$ cat config.mk
export PLATFORM = asap7
export DESIGN_NAME = mult_share_arbiter
export DESIGN_NICKNAME = d
export VERILOG_FILES = /design/src/rtl/mult_share_pkg.sv /design/src/rtl/booth_radix4_multiplier.sv /design/src/rtl/rr_arbiter.sv /design/src/rtl/mult_share_arbiter.sv
export SDC_FILE = /design/constraint.sdc
export NUM_CORES = 1
export LEC_CHECK = 0
export CORE_MARGIN = 1
export CORE_UTILIZATION = 25
export CORNER = WC
export DETAILED_ROUTE_END_ITERATION = 12
export DONT_BUFFER_PORTS = 1
export SLEW_MARGIN = 5
export SYNTH_ARGS = -nofsm -noshare
export SYNTH_HDL_FRONTEND = slang
export SYNTH_HIERARCHICAL = 1
export SYNTH_MINIMUM_KEEP_SIZE = 0
export SYNTH_SLANG_ARGS = --single-unit
$ cat constraint.sdc
# times in ps, capacitances in fF
create_clock -name clk -period 1190 [get_ports clk]
set_clock_uncertainty 5 [all_clocks]
set_input_delay 119 -clock clk [delete_from_list [all_inputs] [get_ports clk]]
set_output_delay 119 -clock clk [all_outputs]
set_load 2 [all_outputs]
$ cat src/rtl/mult_share_pkg.sv
// ============================================================================
// Module : mult_share_pkg
// Desc   : Shared widths, id-width helper and response record for the
//          shared-multiplier arbiter.
// Rev    : 1.0
// ============================================================================
`default_nettype none

package mult_share_pkg;

    localparam int OP_W     = 4;
    localparam int PROD_W   = 8;
    localparam int MAX_ID_W = 3;

    function automatic int id_w(input int n);
        if (n <= 2) return 1;
        return $clog2(n);
    endfunction

    // Sized for the largest supported requester count (8).
    typedef struct packed {
        logic [MAX_ID_W-1:0] id;
        logic [PROD_W-1:0]   prod;
    } rsp_t;

endpackage

`default_nettype wire

$ cat src/rtl/booth_radix4_multiplier.sv
// ============================================================================
// Module : booth_radix4_multiplier
// Desc   : Combinational radix-4 Booth multiplier, signed OP_W x OP_W -> PROD_W.
// Rev    : 1.0
// ============================================================================
`default_nettype none

module booth_radix4_multiplier
    import mult_share_pkg::*;
(
    input  logic [OP_W-1:0]   a_i,
    input  logic [OP_W-1:0]   b_i,
    output logic [PROD_W-1:0] p_o
);

    localparam int C_NDIG = OP_W / 2;

    logic [OP_W:0]     w_b_ext;
    logic [PROD_W-1:0] w_a_ext;
    logic [PROD_W-1:0] w_sum;

    assign w_b_ext = {b_i, 1'b0};
    assign w_a_ext = {{(PROD_W-OP_W){a_i[OP_W-1]}}, a_i};

    // Modulo-2^PROD_W accumulation is exact because the true product always fits.
    always_comb begin
        w_sum = '0;
        for (int d = 0; d < C_NDIG; d++) begin
            case (w_b_ext[2*d +: 3])
                3'b001, 3'b010: w_sum = w_sum + (w_a_ext << (2*d));
                3'b011:         w_sum = w_sum + (w_a_ext << (2*d + 1));
                3'b100:         w_sum = w_sum - (w_a_ext << (2*d + 1));
                3'b101, 3'b110: w_sum = w_sum - (w_a_ext << (2*d));
                default:        w_sum = w_sum;
            endcase
        end
    end

    assign p_o = w_sum;

endmodule

`default_nettype wire

$ cat src/rtl/rr_arbiter.sv
// ============================================================================
// Module : rr_arbiter
// Desc   : Combinational round-robin pick: first request at or after ptr_i.
// Rev    : 1.0
// ============================================================================
`default_nettype none

module rr_arbiter
    import mult_share_pkg::*;
#(
    parameter int N = 4
) (
    input  logic [N-1:0]        req_i,
    input  logic [id_w(N)-1:0]  ptr_i,
    input  logic                en_i,
    output logic [N-1:0]        gnt_o,
    output logic [id_w(N)-1:0]  gnt_idx_o
);

    localparam int            IW  = id_w(N);
    localparam logic [IW:0]   C_N = (IW+1)'(N);

    logic [IW:0] w_cand;
    logic        w_found;

    // gnt_idx_o is meaningful whenever any request is set; gnt_o is gated by en_i.
    always_comb begin
        gnt_o     = '0;
        gnt_idx_o = '0;
        w_found   = 1'b0;
        w_cand    = '0;
        for (int k = 0; k < N; k++) begin
            w_cand = {1'b0, ptr_i} + (IW+1)'(k);
            if (w_cand >= C_N) begin
                w_cand = w_cand - C_N;
            end
            if (!w_found && req_i[w_cand[IW-1:0]]) begin
                w_found   = 1'b1;
                gnt_idx_o = w_cand[IW-1:0];
            end
        end
        if (en_i && w_found) begin
            gnt_o[gnt_idx_o] = 1'b1;
        end
    end

endmodule

`default_nettype wire

$ cat src/rtl/mult_share_arbiter.sv
// ============================================================================
// Module : mult_share_arbiter
// Desc   : Round-robin sharing of one Booth multiplier across N_REQ requesters
//          with a single registered, backpressured response slot.
// Rev    : 1.0
// ============================================================================
`default_nettype none

module mult_share_arbiter
    import mult_share_pkg::*;
#(
    parameter int N_REQ = 4,
    parameter int CNT_W = 16
) (
    input  logic                     clk,
    input  logic                     rst,
    input  logic [N_REQ-1:0]         req_valid,
    output logic [N_REQ-1:0]         req_ready,
    input  logic [N_REQ*OP_W-1:0]    req_a,
    input  logic [N_REQ*OP_W-1:0]    req_b,
    output logic                     rsp_valid,
    input  logic                     rsp_ready,
    output logic [id_w(N_REQ)-1:0]   rsp_id,
    output logic [PROD_W-1:0]        rsp_p,
    output logic [CNT_W-1:0]         op_count
);

    localparam int IDW = id_w(N_REQ);

    logic             rsp_valid_q, rsp_valid_d;
    rsp_t             rsp_q, rsp_d;
    logic [IDW-1:0]   rr_ptr_q, rr_ptr_d;
    logic [CNT_W-1:0] op_count_q, op_count_d;

    logic              w_can_accept;
    logic              w_arb_en;
    logic              w_accept;
    logic [N_REQ-1:0]  w_gnt;
    logic [IDW-1:0]    w_gnt_idx;
    logic [OP_W-1:0]   w_op_a;
    logic [OP_W-1:0]   w_op_b;
    logic [PROD_W-1:0] w_prod;
    logic              w_unused_id;

    // The slot may be refilled in the same cycle it is drained.
    assign w_can_accept = !rsp_valid_q || rsp_ready;
    assign w_arb_en     = w_can_accept && !rst;

    rr_arbiter #(
        .N (N_REQ)
    ) u_arb (
        .req_i     (req_valid),
        .ptr_i     (rr_ptr_q),
        .en_i      (w_arb_en),
        .gnt_o     (w_gnt),
        .gnt_idx_o (w_gnt_idx)
    );

    always_comb begin
        w_op_a = '0;
        w_op_b = '0;
        for (int i = 0; i < N_REQ; i++) begin
            if (w_gnt_idx == IDW'(i)) begin
                w_op_a = req_a[i*OP_W +: OP_W];
                w_op_b = req_b[i*OP_W +: OP_W];
            end
        end
    end

    booth_radix4_multiplier u_mult (
        .a_i (w_op_a),
        .b_i (w_op_b),
        .p_o (w_prod)
    );

    assign w_accept = |(req_valid & w_gnt);

    always_comb begin
        rsp_valid_d = rsp_valid_q;
        rsp_d       = rsp_q;
        rr_ptr_d    = rr_ptr_q;
        op_count_d  = op_count_q;
        if (w_accept) begin
            rsp_valid_d = 1'b1;
            rsp_d.id    = MAX_ID_W'(w_gnt_idx);
            rsp_d.prod  = w_prod;
            rr_ptr_d    = (w_gnt_idx == IDW'(N_REQ-1)) ? '0 : w_gnt_idx + IDW'(1);
            if (op_count_q != '1) begin
                op_count_d = op_count_q + CNT_W'(1);
            end
        end else if (rsp_ready) begin
            rsp_valid_d = 1'b0;
        end
    end

    always_ff @(posedge clk) begin
        if (rst) begin
            rsp_valid_q <= 1'b0;
            rsp_q       <= '0;
            rr_ptr_q    <= '0;
            op_count_q  <= '0;
        end else begin
            rsp_valid_q <= rsp_valid_d;
            rsp_q       <= rsp_d;
            rr_ptr_q    <= rr_ptr_d;
            op_count_q  <= op_count_d;
        end
    end

    assign req_ready   = w_gnt;
    assign rsp_valid   = rsp_valid_q;
    assign rsp_id      = rsp_q.id[IDW-1:0];
    assign rsp_p       = rsp_q.prod;
    assign op_count    = op_count_q;
    assign w_unused_id = ^rsp_q.id;

endmodule

`default_nettype wire

==> results of run 1 <==
state kept, by name, indices dropped and copies added, names as in the netlist:
name,flops
op_count,16
rr_ptr_q,2
rsp_id,2
rsp_p,8
rsp_valid,1
worst max-delay path by stage:
| stage | startpoint | end | cells after the start |
|---|---|---|---|
| final | rr_ptr_q[1] | rsp_p[5] | 20 |
| after CTS | rr_ptr_q[1] | rsp_p[5] | 20 |
| after detailed placement | rr_ptr_q[1] | rsp_p[5] | 20 |
| after global routing | rr_ptr_q[1] | rsp_p[5] | 19 |
| after global placement | rr_ptr_q[1] | rsp_p[5] | 20 |
| after floorplan | req_valid[3] | rsp_p[5] | 24 |
report_power, final:
group          internal, mW  leakage (nW)  total (mW)  switching (mW)
Sequential           0.0267          75.6      0.0276        0.000785
Clock                0.0120          17.7      0.0199         0.00786
Combinational        0.0445           357      0.0877          0.0429
Total                0.0832           450       0.135          0.0515
routing by layer:
layer  share of wire, %  vias to the layer above  global-route usage, %
M7                    0                        -                      0
M6                    0                        0                      0
M5                  3.6                        0                 0.9397
M4                   12                       32                  2.498
M3                   43                      154                  8.397
M2                   41                     1452                  10.29
M1                    -                     1094                      -
synth_stat cells:
| master | n | area, sq um |
|---|---|---|
| AO221x2 | 3 | 0.4811 |
| NAND2x1 | 22 | 1.925 |
| BUFx12f | 1 | 0.2624 |
| AO32x1 | 2 | 0.2333 |
| AOI21x1 | 5 | 0.5832 |
| AND2x4 | 4 | 0.5832 |
| MAJx2 | 1 | 0.1312 |
| NOR3x1 | 2 | 0.3208 |
| NOR2x1 | 12 | 1.050 |
| INVx4 | 1 | 0.08748 |
| OA22x2 | 1 | 0.1458 |
| AND3x1 | 10 | 0.8748 |
| BUFx6f | 4 | 0.5832 |
| INVx3 | 1 | 0.07290 |
| AND5x1 | 2 | 0.2333 |
| OR3x1 | 10 | 0.8748 |
| AO222x2 | 1 | 0.1750 |
| DFFHQNx1 | 29 | 8.456 |
| OA211x2 | 27 | 3.149 |
| XNOR2x2 | 12 | 1.925 |
| OR4x1 | 9 | 0.9185 |
| OAI21x1 | 2 | 0.2333 |
| AO21x1 | 20 | 1.750 |
| AO211x2 | 1 | 0.2333 |
| XOR2x2 | 1 | 0.1604 |
| AOI211x1 | 3 | 0.5249 |
| INVx2 | 1 | 0.05832 |
| BUFx3 | 4 | 0.3499 |
| OA31x2 | 1 | 0.2187 |
| AO221x1 | 2 | 0.2916 |
| AO22x1 | 4 | 0.5249 |
| AND4x1 | 5 | 0.5103 |
| AND2x2 | 24 | 2.100 |
| BUFx2 | 22 | 1.604 |
| FAx1 | 3 | 0.6124 |
| OR2x2 | 11 | 0.9623 |
| XNOR2x1 | 7 | 1.225 |
| XOR2x1 | 1 | 0.1750 |
| AOI221x1 | 2 | 0.4082 |
| OA21x2 | 14 | 1.429 |
| NOR3x2 | 1 | 0.2916 |
| INVx1 | 63 | 2.756 |
area by class of cell:
cell class / count / area (sq um) / share of cell area, %
timing repair buffer: 1 / 0.07290 / 0.1803
clock buffer: 8 / 0.9914 / 2.452
multi-input combinational: 225 / 25.25 / 62.46
tap: 92 / 2.683 / 6.635
inverter: 66 / 2.974 / 7.357
sequential: 29 / 8.456 / 20.92
logic make-up after synthesis:
logic type	count (synthesis)	share of synthesized area, %
xor gates and xnor gates	21	8.826
adders and majority gates	4	1.883
DFF	29	21.42
and+or+nand+nor	112	26.96
buffers and inverters	97	14.62
AOI/OAI and AO/OA	88	26.29
placed cells by master, fill, tap and decap left out, types with 3 or more instances in the layout:
| cell | n |
|---|---|
| INVx1 | 63 |
| DFFHQNx1 | 29 |
| OA211x2 | 27 |
| AND2x2 | 24 |
| NAND2x1 | 22 |
| AO21x1 | 20 |
| OA21x2 | 14 |
| NOR2x1 | 12 |
| XNOR2x2 | 12 |
| OR2x2 | 11 |
| OR3x1 | 10 |
| AND3x1 | 10 |
| OR4x1 | 9 |
| XNOR2x1 | 7 |
| AND4x1 | 5 |
| AOI21x1 | 5 |
| BUFx4 | 5 |
| AO22x1 | 4 |
| AND2x4 | 4 |
| AOI211x1 | 3 |
| AO221x2 | 3 |
| FAx1 | 3 |
through the flow:
step	area, sq um	instances
finish	40.43	421
global route	40.43	421
CTS	40.43	421
detailed placement	39.44	413
global placement	39.44	413
floorplan	39.48	351
==> metrics, run 1 <==
Clock Sinks 29; Hold Crit Depth 1; Synth-to-Final Area Change 2.399%; crit path DAT 1069 ps; crit end category flip-flop; Synth Net Count 393; Synth Register Bits 29; Req. time, crit path 1256 ps; CP most frequent cell INVx1; R2R depth 20; PnR worst setup slack 186.9 ps; RSZ-0062 raised after global routing no; CTS buffer count 5; core area 155.6 sq um; synthesized cell area 39.48 sq um; Root Driver BUFx4; Worst-Margin Slew 228.4 ps; Die Wd 14.57 um; Total GRT Usage 4.530%; sequential-to-total area share from yosys stat 21.42%; Syn Area/Cell 0.1125 sq um; hold path startpoint rst; Hold EP op_count[15]; htree depth 2; Pre-Repair DR Iteration Count 4; WL final 782 um; # Max-Cap Violations 0; Mapped Cells 351; distinct cell type count after synthesis 42; fillers 694; worst reg-to-reg setup slack 187 ps; worst min-delay path class in2reg; ant diodes 0; post-CTS setup buffers 0; hold_ws 18.88 ps; Buf/Inv on CP 4; hold_buf cts 0; fin. max-slew vios 0; std cell rows 46; Routed Antenna Nets 0; Initial Util 25.38%; full die area 212.2 sq um; slowest cell delay on critical path 91 ps; Leakage 450.0 nW; CTS resizes 0; Critical R2R Capture rsp_p[5]; Vias/cell 6.489; CP max-delay cell XOR2x1; # IOs 70; IO buf count 0; CTS tree built; Clock Path Buffers 2; fmax 996.9 MHz; power per cell area 3343 nW/um^2; post-DP HPWL 623.1 um; setup TNS 0 ps; setup violators final 0; Peak VDD IR 0.0006998 V; pre-CTS setup slack 200.1 ps; Hold Vio Cnt, Final 0; largest net degree at the start of global routing 30; 1st-iter DRT viols 64; reg2reg start rr_ptr_q[1]; DRC Markers 0; worst path cell trace INVx1, NOR2x1, AO21x1, AO221x2, INVx4, NAND2x1, OA211x2, INVx1, OA21x2, XOR2x1, AO21x1, XNOR2x2, FAx1, FAx1, INVx1, OR2x2, AO32x1, XOR2x2, OR2x2, OA211x2; Die Height 14.57 um; synth warn 34; end-of-flow core utilization 25.98%; first-pass GRT wire length 1251 um; Final period util 84.29%; fin nets 370; Final Total Pwr 0.1352 mW; post-layout min period 1003 ps; kind of critical path reg2reg; crit path launch type flip-flop; Worst-Skew Late Latency 79 ps; gr ovfl total 0; Clock Pin Slew Worst Setup and Hold Paths 32 ps; share of cells above drive strength 1 34.65%; mean routed wirelength per cell 1.857 um; Slew Limit Headroom 28.63%; status finished clean; M4 wire length 93 um; vias in the first global route 2606; via count 2732; wl on M2 322 um; family with the most delay on the worst path compound AO/OA/AOI/OAI gates; Final GP Congestion 0.5739; M3 WL 338 um; Max FO, Critical Path 29
(Power assumes the default switching activity.)
==> run 2: changes to the inputs <==
- clock period: 1190 -> 830 ps (I/O delays scaled with it)
==> run 2 against run 1 <==
- the flow now finishes with violations (setup timing)
- critical path depth did not move
- maximum frequency rose by 12%
- combinational power increased by 69%
==> metrics, run 2 (synthesized netlist as in run 1, its figures left out) <==
status finished with violations; failing checks setup timing; most common cell after layout, fill and taps aside INVx1; Clock Path Buffers 2; Total GRT Usage 4.868%; Sequential cell area 8.456 sq um; Buf/Inv on CP 4; Synth-to-Final Area Change 12.96%; hold path startpoint rst; R2R depth 20; vias in the first global route 2796; Clock Sinks 29; Worst-Skew Late Latency 77 ps; Req. time, crit path 896 ps; Die Wd 14.57 um; Critical R2R Capture rsp_p[7]; Max FO, Critical Path 6; worst reg-to-reg setup slack -62 ps; Root Driver BUFx4; CTS tree built; RSZ-0062 raised after global routing yes; PnR worst setup slack -62.28 ps; # Max-Cap Violations 0; fillers 749; post-layout min period 892.3 ps; DRC Markers 0; full die area 212.2 sq um; crit path launch type flip-flop; crit end category flip-flop; Hold Crit Depth 2; worst min-delay path class in2reg; Leakage 522.3 nW; ant diodes 0; CP max-delay cell DFFHQNx1; std cell rows 46; wl on M2 346 um; Die Height 14.57 um; top sig layer M5; setup violators final 4; Slew Limit Headroom 31.28%; CP most frequent cell AO21x1; Final GP Congestion 0.5516; worst path cell trace INVx2, NOR2x1, AO21x1, AO221x2, INVx5, NAND2x1, OA211x2, INVx2, OA21x2, XOR2x1, AO21x1, XNOR2x2, FAx1, BUFx3, MAJx2, AOI21x1, AO21x1, AO221x2, OR2x2, OA211x2; footprint of the multi-input gates 25.37 sq um; post-DP HPWL 713.2 um; most frequent cells in the layout INVx1, BUFx2, DFFHQNx1; setup TNS -209.0 ps; Final period util 107.5%; family with the most delay on the worst path compound AO/OA/AOI/OAI gates; share of cells above drive strength 1 44.71%; slowest cell delay on critical path 84 ps; CTS buffer count 5; Clock Pin Slew Worst Setup and Hold Paths 31 ps; M4 wire length 78 um; hold_ws 12.90 ps; fmax 1121 MHz; 1st-iter DRT viols 55; IO buf count 0; Vias/cell 6.374; power per cell area 4837 nW/um^2; mean routed wirelength per cell 1.828 um; Peak VDD IR 0.0009436 V; Critical Path Stages 20; largest net degree at the start of global routing 24; WL final 859 um; kind of critical path reg2reg; Hold EP op_count[15]; # IOs 70; reg2reg start rr_ptr_q[1]; core area 155.6 sq um; htree depth 2; Initial Util 25.38%; Routed Antenna Nets 0; via count 2996; Worst-Margin Slew 219.9 ps; fin nets 419; M3 WL 403 um; Hold Vio Cnt, Final 0; first-pass GRT wire length 1349 um; Largest register FFs 16; crit path DAT 958 ps; gr ovfl total 0; fin. max-slew vios 0; Pre-Repair DR Iteration Count 4
[run 2: through the flow]
stage               util, %  setup WS (ps)  area [sq um]  instances  power [mW]
floorplan                 -         -115.0         40.18        351      0.1731
global placement      27.32         -49.87         42.52        452      0.1823
detailed placement    27.32         -65.77         42.52        452      0.1836
CTS                   28.50         -52.32         44.35        468      0.2143
global route          28.66         -86.95         44.60        470      0.2251
finish                28.66         -62.28         44.60        470      0.2157
[run 2: final cells by class]
cell class	instances	area share [%]
Timing Repair inverter	2	0.3269
Multi-Input combinational cell	225	56.88
Clock buffer	8	2.223
Tap cell	92	6.015
Inverter	66	6.832
Timing Repair Buffer	48	8.761
Sequential cell	29	18.96
[run 2: report_power, final]
group | leakage [nW] | switching (mW) | total [mW] | internal [mW]
Combinational | 429 | 0.0673 | 0.148 | 0.0800
Sequential | 75.6 | 0.00121 | 0.0396 | 0.0383
Clock | 17.7 | 0.0112 | 0.0285 | 0.0172
[run 2: worst max-delay path by stage]
stage                           start       end  slack, ps
final                     rr_ptr_q[1]  rsp_p[7]        -62
after detailed placement  rr_ptr_q[1]  rsp_p[5]        -66
after global routing      rr_ptr_q[1]  rsp_p[7]        -87
after global placement    rr_ptr_q[1]  rsp_p[5]        -50
after floorplan           rr_ptr_q[1]  rsp_p[5]       -115
after CTS                 rr_ptr_q[1]  rsp_p[5]        -52
[run 2: metal layers]
| metal | GRT usage [%] | vias to the layer above |
|---|---|---|
| M7 | 0 | - |
| M3 | 9.811 | 167 |
| M6 | 0 | 0 |
| M5 | 0.9201 | 0 |
| M1 | - | 1193 |
| M2 | 10.85 | 1600 |
| M4 | 1.991 | 36 |
[run 2: worst register-to-register path: stages, from the launching register on]
cell	delay, ps
DFFHQNx1	84
INVx2	29
NOR2x1	25
AO21x1	35
AO221x2	78
INVx5	28
NAND2x1	17
OA211x2	55
INVx2	13
OA21x2	42
XOR2x1	43
AO21x1	35
XNOR2x2	58
FAx1	59
BUFx3	46
MAJx2	40
AOI21x1	18
AO21x1	37
AO221x2	54
OR2x2	35
OA211x2	54
[run 2: repair_timing]
| action | 4_1_cts | 5_1_grt |
|---|---|---|
| endpoints found under the hold margin | 5 | 0 |
| resized for setup | 11 | 4 |
| gates cloned | 1 | 1 |
| setup buffers | 2 | 1 |
| pin swaps | 3 | 2 |
| setup endpoints to repair | 4 | 4 |
| hold buffers | 5 | 0 |
